===== src/rtl/mem_arbiter.sv =====
// mem_arbiter
//   Shares one AXI4 memory master between two requesters:
//   port 0 = exec load/store path, port 1 = instruction-fetch/loader path.
//   Requesters issue one-cycle request pulses; each request is latched into a
//   per-port slot and served one at a time. A one-cycle done pulse returns the
//   load data (byte loads are lane-extracted and zero-extended) and the error.
//
// Ports
//   clk, rst                  clock, synchronous active-high reset
//   req_valid/we/size/addr/wdata   per-port request (index = port)
//   resp_done/resp_err        per-port completion pulse and error
//   resp_rdata                load result, valid with resp_done
//   ar*/r*                    AXI read address / read data channels
//   aw*/w*/b*                 AXI write address / write data / response channels
//
// FSM states
//   state   | meaning
//   S_IDLE  | no transaction in flight; grant a pending slot if any
//   S_READ  | AR issued, waiting for AR handshake and R beat
//   S_WRITE | AW and W issued, waiting for both handshakes and B beat
//   S_RESP  | one-cycle done pulse to the granted port
module mem_arbiter #(
    parameter int ADDR_W = 22,
    parameter bit RR     = 1'b1
) (
    input  logic                   clk,
    input  logic                   rst,
    input  logic [1:0]             req_valid,
    input  logic [1:0]             req_we,
    input  logic [1:0][2:0]        req_size,
    input  logic [1:0][ADDR_W-1:0] req_addr,
    input  logic [1:0][31:0]       req_wdata,
    output logic [1:0]             resp_done,
    output logic [1:0]             resp_err,
    output logic [31:0]            resp_rdata,
    output logic [ADDR_W-1:0]      araddr,
    output logic [2:0]             arsize,
    output logic                   arvalid,
    input  logic                   arready,
    input  logic [31:0]            rdata,
    input  logic [1:0]             rresp,
    input  logic                   rvalid,
    output logic                   rready,
    output logic [ADDR_W-1:0]      awaddr,
    output logic [2:0]             awsize,
    output logic                   awvalid,
    input  logic                   awready,
    output logic [31:0]            wdata,
    output logic [3:0]             wstrb,
    output logic                   wvalid,
    input  logic                   wready,
    input  logic [1:0]             bresp,
    input  logic                   bvalid,
    output logic                   bready
);

    typedef enum logic [1:0] {
        S_IDLE  = 2'd0,
        S_READ  = 2'd1,
        S_WRITE = 2'd2,
        S_RESP  = 2'd3
    } state_t;

    state_t state_q, state_d;

    // request slots
    logic [1:0]             slot_we;
    logic [1:0][2:0]        slot_size;
    logic [1:0][ADDR_W-1:0] slot_addr;
    logic [1:0][31:0]       slot_wdata;
    logic [1:0]             pending_q, pending_d, pending_clr, accept;

    // current transaction context
    logic        last_grant_q, last_grant_d;
    logic        grant_q, grant_d;
    logic        cur_byte_q, cur_byte_d;
    logic [1:0]  cur_off_q, cur_off_d;
    logic        err_q, err_d;
    logic [31:0] result_q, result_d;
    logic [7:0]  rd_byte;
    logic        g_sel;
    logic        sel_byte;

    // next values of registered AXI outputs
    logic [ADDR_W-1:0] araddr_d, awaddr_d;
    logic [2:0]        arsize_d, awsize_d;
    logic              arvalid_d, rready_d, awvalid_d, wvalid_d, bready_d;
    logic [31:0]       wdata_d;
    logic [3:0]        wstrb_d;

    // a slot only accepts a new request once its previous one has completed
    assign accept = req_valid & ~pending_q;

    always_comb begin
        rd_byte = rdata[7:0];
        case (cur_off_q)
            2'd0: rd_byte = rdata[7:0];
            2'd1: rd_byte = rdata[15:8];
            2'd2: rd_byte = rdata[23:16];
            2'd3: rd_byte = rdata[31:24];
            default: rd_byte = rdata[7:0];
        endcase
    end

    always_comb begin
        state_d      = state_q;
        last_grant_d = last_grant_q;
        grant_d      = grant_q;
        cur_byte_d   = cur_byte_q;
        cur_off_d    = cur_off_q;
        err_d        = err_q;
        result_d     = result_q;
        araddr_d     = araddr;
        arsize_d     = arsize;
        arvalid_d    = arvalid;
        rready_d     = rready;
        awaddr_d     = awaddr;
        awsize_d     = awsize;
        awvalid_d    = awvalid;
        wdata_d      = wdata;
        wstrb_d      = wstrb;
        wvalid_d     = wvalid;
        bready_d     = bready;
        pending_clr  = 2'b00;
        g_sel        = 1'b0;
        sel_byte     = 1'b0;

        case (state_q)
            S_IDLE: begin
                if (|pending_q) begin
                    if (&pending_q)
                        g_sel = RR ? ~last_grant_q : 1'b0;
                    else
                        g_sel = pending_q[1];
                    // anything other than a byte size behaves as a word access
                    sel_byte     = (slot_size[g_sel] == 3'b000);
                    grant_d      = g_sel;
                    last_grant_d = g_sel;
                    cur_byte_d   = sel_byte;
                    cur_off_d    = slot_addr[g_sel][1:0];
                    if (slot_we[g_sel]) begin
                        awaddr_d  = slot_addr[g_sel];
                        awsize_d  = slot_size[g_sel];
                        wdata_d   = sel_byte ? {4{slot_wdata[g_sel][7:0]}} : slot_wdata[g_sel];
                        wstrb_d   = sel_byte ? (4'b0001 << slot_addr[g_sel][1:0]) : 4'hf;
                        awvalid_d = 1'b1;
                        wvalid_d  = 1'b1;
                        bready_d  = 1'b1;
                        state_d   = S_WRITE;
                    end else begin
                        araddr_d  = slot_addr[g_sel];
                        arsize_d  = slot_size[g_sel];
                        arvalid_d = 1'b1;
                        rready_d  = 1'b1;
                        state_d   = S_READ;
                    end
                end
            end
            S_READ: begin
                if (arvalid && arready)
                    arvalid_d = 1'b0;
                if (rvalid && rready) begin
                    arvalid_d   = 1'b0;
                    rready_d    = 1'b0;
                    err_d       = (rresp != 2'b00);
                    result_d    = cur_byte_q ? {24'h0, rd_byte} : rdata;
                    // freeing the slot now lets a request in the done cycle be taken
                    pending_clr = grant_q ? 2'b10 : 2'b01;
                    state_d     = S_RESP;
                end
            end
            S_WRITE: begin
                if (awvalid && awready)
                    awvalid_d = 1'b0;
                if (wvalid && wready)
                    wvalid_d = 1'b0;
                if (bvalid && bready) begin
                    awvalid_d   = 1'b0;
                    wvalid_d    = 1'b0;
                    bready_d    = 1'b0;
                    err_d       = (bresp != 2'b00);
                    result_d    = 32'h0;
                    pending_clr = grant_q ? 2'b10 : 2'b01;
                    state_d     = S_RESP;
                end
            end
            S_RESP: begin
                state_d = S_IDLE;
            end
            default: begin
                state_d = S_IDLE;
            end
        endcase

        pending_d = (pending_q & ~pending_clr) | accept;
    end

    always_ff @(posedge clk) begin
        if (rst) begin
            state_q      <= S_IDLE;
            pending_q    <= 2'b00;
            last_grant_q <= 1'b1;
            grant_q      <= 1'b0;
            cur_byte_q   <= 1'b0;
            cur_off_q    <= 2'd0;
            err_q        <= 1'b0;
            result_q     <= 32'h0;
            araddr       <= '0;
            arsize       <= 3'd0;
            arvalid      <= 1'b0;
            rready       <= 1'b0;
            awaddr       <= '0;
            awsize       <= 3'd0;
            awvalid      <= 1'b0;
            wdata        <= 32'h0;
            wstrb        <= 4'h0;
            wvalid       <= 1'b0;
            bready       <= 1'b0;
            slot_we      <= 2'b00;
            slot_size    <= '0;
            slot_addr    <= '0;
            slot_wdata   <= '0;
        end else begin
            state_q      <= state_d;
            pending_q    <= pending_d;
            last_grant_q <= last_grant_d;
            grant_q      <= grant_d;
            cur_byte_q   <= cur_byte_d;
            cur_off_q    <= cur_off_d;
            err_q        <= err_d;
            result_q     <= result_d;
            araddr       <= araddr_d;
            arsize       <= arsize_d;
            arvalid      <= arvalid_d;
            rready       <= rready_d;
            awaddr       <= awaddr_d;
            awsize       <= awsize_d;
            awvalid      <= awvalid_d;
            wdata        <= wdata_d;
            wstrb        <= wstrb_d;
            wvalid       <= wvalid_d;
            bready       <= bready_d;
            for (int i = 0; i < 2; i++) begin
                if (accept[i]) begin
                    slot_we[i]    <= req_we[i];
                    slot_size[i]  <= req_size[i];
                    slot_addr[i]  <= req_addr[i];
                    slot_wdata[i] <= req_wdata[i];
                end
            end
        end
    end

    assign resp_done  = (state_q == S_RESP) ? (grant_q ? 2'b10 : 2'b01) : 2'b00;
    assign resp_err   = (state_q == S_RESP && err_q) ? (grant_q ? 2'b10 : 2'b01) : 2'b00;
    assign resp_rdata = result_q;

endmodule


===== config.mk =====
export PLATFORM = asap7
export DESIGN_NAME = mem_arbiter
export DESIGN_NICKNAME = d
export VERILOG_FILES = /design/src/rtl/mem_arbiter.sv
export SDC_FILE = /design/constraint.sdc
export NUM_CORES = 1
export LEC_CHECK = 0
export BUFFER_PORTS_ARGS = -buffer_cell BUFx2_ASAP7_75t_R
export CAP_MARGIN = 20
export CORE_ASPECT_RATIO = 0.75
export CORE_MARGIN = 0.5
export CORE_UTILIZATION = 50
export CORNER = TC
export DETAILED_ROUTE_END_ITERATION = 8
export PLACE_DENSITY = 0.8
export SLEW_MARGIN = 0
export SYNTH_ARGS = -nofsm -noshare
export SYNTH_HDL_FRONTEND = slang
export SYNTH_SLANG_ARGS = --single-unit

===== constraint.sdc =====
# times in ps, capacitances in fF
create_clock -name clk -period 360 [get_ports clk]
set_input_delay 72 -clock clk [delete_from_list [all_inputs] [get_ports clk]]
set_output_delay 72 -clock clk [all_outputs]
set_load 5 [all_outputs]

==> After elaboration in Yosys (flattened, before gate mapping) <==
Index checks and enable logic that the tools add are counted.
{ "classes": {"n_eq_ne": 14, "bitwise_logic": 7, "muxes": 49, "n_reduce_logical": 26, "shifts": 1, "magnitude_cmp": 1} }
{ "ops": {"columns": ["operator", "n"], "rows": [
  ["$mux 32", 6],
  ["$pmux 32 s2", 1],
  ["$mux 22", 2],
  ["$pmux 8 s4", 1],
  ["$reduce_and 4->1", 5],
  ["$mux 1", 19],
  ["$mux 2", 9],
  ["$pmux 1 s2", 6],
  ["$reduce_and 3->1", 4],
  ["$ne 2x2->1 const B", 5],
  ["$reduce_bool 2->1", 5],
  ["$ne 3x3->1 const B", 3],
  ["$eq 2x2->1 const B", 4],
  ["$pmux 2 s4", 1],
  ["$logic_and 1x1->1", 6],
  ["$mux 3", 2],
  ["$and 2x2->2", 2],
  ["$eq 2x1->1 const B", 2],
  ["$logic_not 2->1", 2],
  ["$mux 4", 1],
  ["$not 2->2", 2],
  ["$pmux 2 s2", 1],
  ["$reduce_and 2->1", 2],
  ["$shl 1x2->4 const A", 1],
  ["5 further kinds", 6]
]} }
{ "word_totals": {"word_cells": 125, "ff_bits": 249, "output_inout_bits": 127, "inputBits": 161} }

==> Logic depth before layout (Yosys ltp) <==
{ "logic_depth": {"word_depth": 9, "mapped_depth": 8} }

==> Worst setup path before layout <==
OpenSTA, ideal clock, no wires.
{ "synth_path": {"path_type": "flip-flop to flip-flop", "from": "register pending_q[0]", "to": "register araddr[15]", "setup_time_ps": 20.1, "path_stages_with_launch": 9, "arrival_time_ps": 253.5, "period_less_slack_ps": 273.7, "n_path_buf": 3, "setup_slack_ps": 86.3, "cell_sequence": "DFFHQNx1 > BUFx6f > NOR2x2 > OR3x2 > AO21x1 > BUFx3 > BUFx3 > NAND2x1 > OA211x2"} }
{ "synth_via": {"elab_chain_len": 8, "elab_cells_between_ends": 11, "cone_classes": "mux (7); bitwise (1); reduce/logical (3)"} }
{ "synth_lines": {"columns": ["element", "line", "source"], "rows": [
  ["start, declared", "71", "logic [1:0] pending_q, pending_d, pending_clr, accept;"],
  ["start signal, assigned", "225", "pending_q <= pending_d;"],
  ["$reduce_and 2->1", "131", "if (&pending_q)"],
  ["$mux 1", "131", null],
  ["$mux 1", "130", "if (|pending_q) begin"],
  ["$mux 1", "128", "case (state_q)"],
  ["$mux 1 (implied by the code) (2 in series)", "141", "if (slot_we[g_sel]) begin"],
  ["$not 1->1 (no line)", null, null],
  ["$reduce_and 3->1 (no line)", null, null],
  ["end signal, assigned", "232", "araddr <= araddr_d;"],
  ["end, declared", "36", "output logic [ADDR_W-1:0] araddr,"]
]} }
Parallel ways exist; a longest one is shown, timed or not. The select of a mux whose other input is x is not followed.
A chain may end at the register's enable or synchronous reset.

==> Final worst setup path <==
{ "layout_path": {"from": "register state_q[0]", "to": "output resp_err[1]"} }
{ "layout_via": {"elab_chain_len": 3} }
{ "layout_lines": {"columns": ["element", "line", "source"], "rows": [
  ["start, declared", "64", "state_t state_q, state_d;"],
  ["start signal, assigned", "224", "state_q <= state_d;"],
  ["$eq 2x2->1", "255", "assign resp_err = (state_q == S_RESP && err_q) ? (grant_q ? 2'b10 : 2'b01) : 2'b00;"],
  ["$logic_and 1x1->1", "255", null],
  ["$mux 2", "255", null],
  ["end, declared", "34", "output logic [1:0] resp_err,"]
]} }
Every way passes these cells.

==> flow_summary.toml <==
[synthesis]
async_flop_share_pct = 0
synth_compound_area_share_pct = 28.6
synth-xor-area-share_pct = 0
synthAdderAreaFrac_pct = 0
synth.avg_cell_area_um2 = 0.134
synthSimpleGateAreaFrac_pct = 18.9
synth_common_cells = "DFFHQNx1 (249), NAND2x1 (191), OA211x2 (191), INVx1 (134), BUFx2 (93)"
synth_area_leaders = "DFFHQNx1 (44%), OA211x2 (13%), NAND2x1 (10%)"
synth_top_area_share_pct = 43.7
synth-seq-cells = 249
synth_ff_type = "DFFHQNx1"
synth_most_common_cell = "DFFHQNx1"
yosysSeqAreaShare_pct = 43.7
syn_area_um2 = 166
ys_types = 31
synth_cells = 1237
post-synth-top-area-cell = "DFFHQNx1"
synth_warnings = 1
syn_nets = 1398
synth_comb_area_leader = "compound AO/OA/AOI/OAI gates"

[sta]
report.final.slew_viol_count = 0
fmax_mhz = 2890
setup_violations = 0
hold_viol = 0
tightest_slew_ps = 230
slew_headroom_pct = 28.2
fin_worst_skew_ps = 7.41
period_minus_slack_ps = 346
min_period_over_period_pct = 96.2
rsz0062_at_grt = "no"
setup_tns_ps = 0

[pwr]
powerDensity_nw_per_um2 = 10900
irDropWorstVdd_mv = 3.89
seq_power_share_pct = 45.3
p_total_mw = 2.19
power_switching_uw = 652
p_comb_share_pct = 25.2
p_int_mw = 1.54
clockPowerShare_pct = 29.4
p_leak_nw = 184
p_sw_share_pct = 29.7

[route]
num_vias = 13289
route.m4.wl_um = 632
vias_per_cell = 7.65
drt_first_pass_iters = 6
drc = 0
drt_wl_total_um = 4110
detail_route.wl_per_cell_um = 2.37
dr.first_iter.drc_count = 370
ant_nets = 0
drt-m2-wl_um = 1560
wl_m3_um = 1750

[min_path]
hold_depth = 3
min_from = "rdata[30]"
hold_path.class = "in -> reg"
worstHoldEndpoint = "resp_rdata[30]$_SDFFE_PP0P_"

[flow_run]
cap_violations = 0

[global_route]
grt_usage_pct = 12.9
grt_pass1_vias = 11872
top_usage_layer = "M2"
gr-total-overflow = 0
grt_start_max_net_pins = 98
grt_use_m3_pct = 22.7
grtUsagem4_pct = 4.38
grt_use_m2_pct = 33.9
grt_pass1_wl_um = 6180

[outcome]
status = "completed"

[floorplanning]
initial_utilization_pct = 50.5
die_h_um = 16.8
core_um2 = 329
die_width_um = 22.1
pin_count = 288
die_area_um2 = 370
num_rows = 58

[cells_and_area]
drive_gt1_share_pct = 52.2
fin_nets = 1761
finalInstanceArea_um2 = 202
area_growth_pct = 21.6
diodes = 0
fin_util_pct = 61.4

[critical_path]
cp_max_fo = 8
critPathMaxStageDelay_ps = 57
r2r_setup_slack_ps = 14
r2r_cells = 7
crit_family = "buffers and inverters"
cp_data_arrival_time_ps = 274
required_ps = 288
crit_buf_inv = 3
crit-reg2reg-launch = "pending_q[0]$_SDFF_PP0_"
cp_slowest_cell = "DFFHQNx1"
crit_cells = 5
cp-start-kind = "flop"
critPathKind = "reg -> out"
crit_chain = "BUFx6f -> OR3x1 -> OR2x2 -> INVx1 -> BUFx3"
crit_path_end_kind = "output port"
r2r_end = "wdata[16]$_SDFFE_PP0P_"
crit_start = "state_q[0]$_SDFFE_PP0P_"

[place]
port_buffers = 287
hpwl_um = 2870
gp_congestion = 0.600
detailed_place.area_um2 = 185

[clocking]
cts_sinks = 249
clk_latency_ps = 102
cts_tree = "built"
ctsHtreeMaxLevel = 1
cts_max_path_buffers = 3
cts_made_buffers = 29
cts-root-buf = "BUFx4"
clkTransAtPathRegs_ps = 16
## worst max path at each step
| stage | slack [ps] | end |
|---|---|---|
| floorplan | 86 | araddr[15]$_SDFFE_PP0P_ |
| global placement | 19 | wdata[18]$_SDFFE_PP0P_ |
| detailed placement | 11 | wdata[21]$_SDFFE_PP0P_ |
| CTS | 3 | resp_err[1] |
| global route | 1 | resp_err[1] |
| finish | 14 | resp_err[1] |
## power by group through the flow
stage               clock (mW)  sequential, mW  combinational, mW
floorplan                    0            1.00              0.425
global placement             0            1.02              0.517
detailed placement           0            1.02              0.521
CTS                      0.651           0.993              0.547
global route             0.678           0.996              0.577
finish                   0.646           0.994              0.554
## cells by family (layout without fill, tap and decap cells)
group | count (synthesis) | in the layout
flip-flops | 249 | 249
AO/OA/AOI/OAI | 389 | 389
buffers and inverters | 246 | 629
AND/OR/NAND/NOR | 353 | 353
## state kept, by name, indices dropped and copies added (netlist names), 2 cells and up
| name | count |
|---|---|
| araddr | 22 |
| arsize | 3 |
| awaddr | 22 |
| awsize | 3 |
| cur_off_q | 2 |
| pending_q | 2 |
| resp_rdata | 32 |
| slot_addr | 44 |
| slot_size | 6 |
| slot_wdata | 64 |
| slot_we | 2 |
| state_q | 2 |
| wdata | 32 |
| wstrb | 4 |
## cells in the final DEF, fill, tap and decap left out, drive strengths merged, types with 27 or more instances in the layout
master / netlist / final
OAI21: 27 / 27
AND3: 86 / 86
BUF: 111 / 492
OA21: 61 / 61
DFFHQN: 249 / 249
AND2: 40 / 40
OR3: 27 / 27
OA211: 191 / 191
AOI21: 40 / 40
NAND2: 192 / 192
INV: 135 / 137
## area by class of cell
type	count	area [um2]
Clock inverter	2	0.175
Tap cell	116	3.38
Timing Repair Buffer	443	33.8
Inverter	135	5.96
Fill cell	1579	127
Sequential cell	249	72.6
Clock buffer	49	7.01
Multi-Input combinational cell	742	79.1
## through the flow
step	hold slack [ps]	instances	setup slack [ps]
final	8.88	1736	13.7
after global routing	2.78	1736	1.15
after CTS	0.0172	1728	2.74
after detailed placement	57.9	1561	10.7
after global placement	58.5	1561	19.1
after floorplan	55.8	1237	86.3
## worst register-to-register path, stage by stage, from the launching register on
cell,delay (ps)
DFFHQNx2,75
NOR2x2,22
BUFx4f,43
NOR2x2,28
BUFx8,51
AOI21x1,39
AND3x2,39
OA31x2,33
## what timing repair did
item	in CTS	in global routing
endpoints found under the setup margin	1	7
setup buffers	3	3
hold buffers	113	5
endpoints found under the hold margin	113	5
gates resized for setup	5	5
## routing by layer
metal | vias up | part of all wire [%]
M1 | 4980 | -
M2 | 6915 | 38
M3 | 1174 | 43
M4 | 216 | 15
M5 | 4 | 4.0
M6 | 0 | 0
M7 | - | 0
Note: power is estimated with default switching activity, not from simulation.
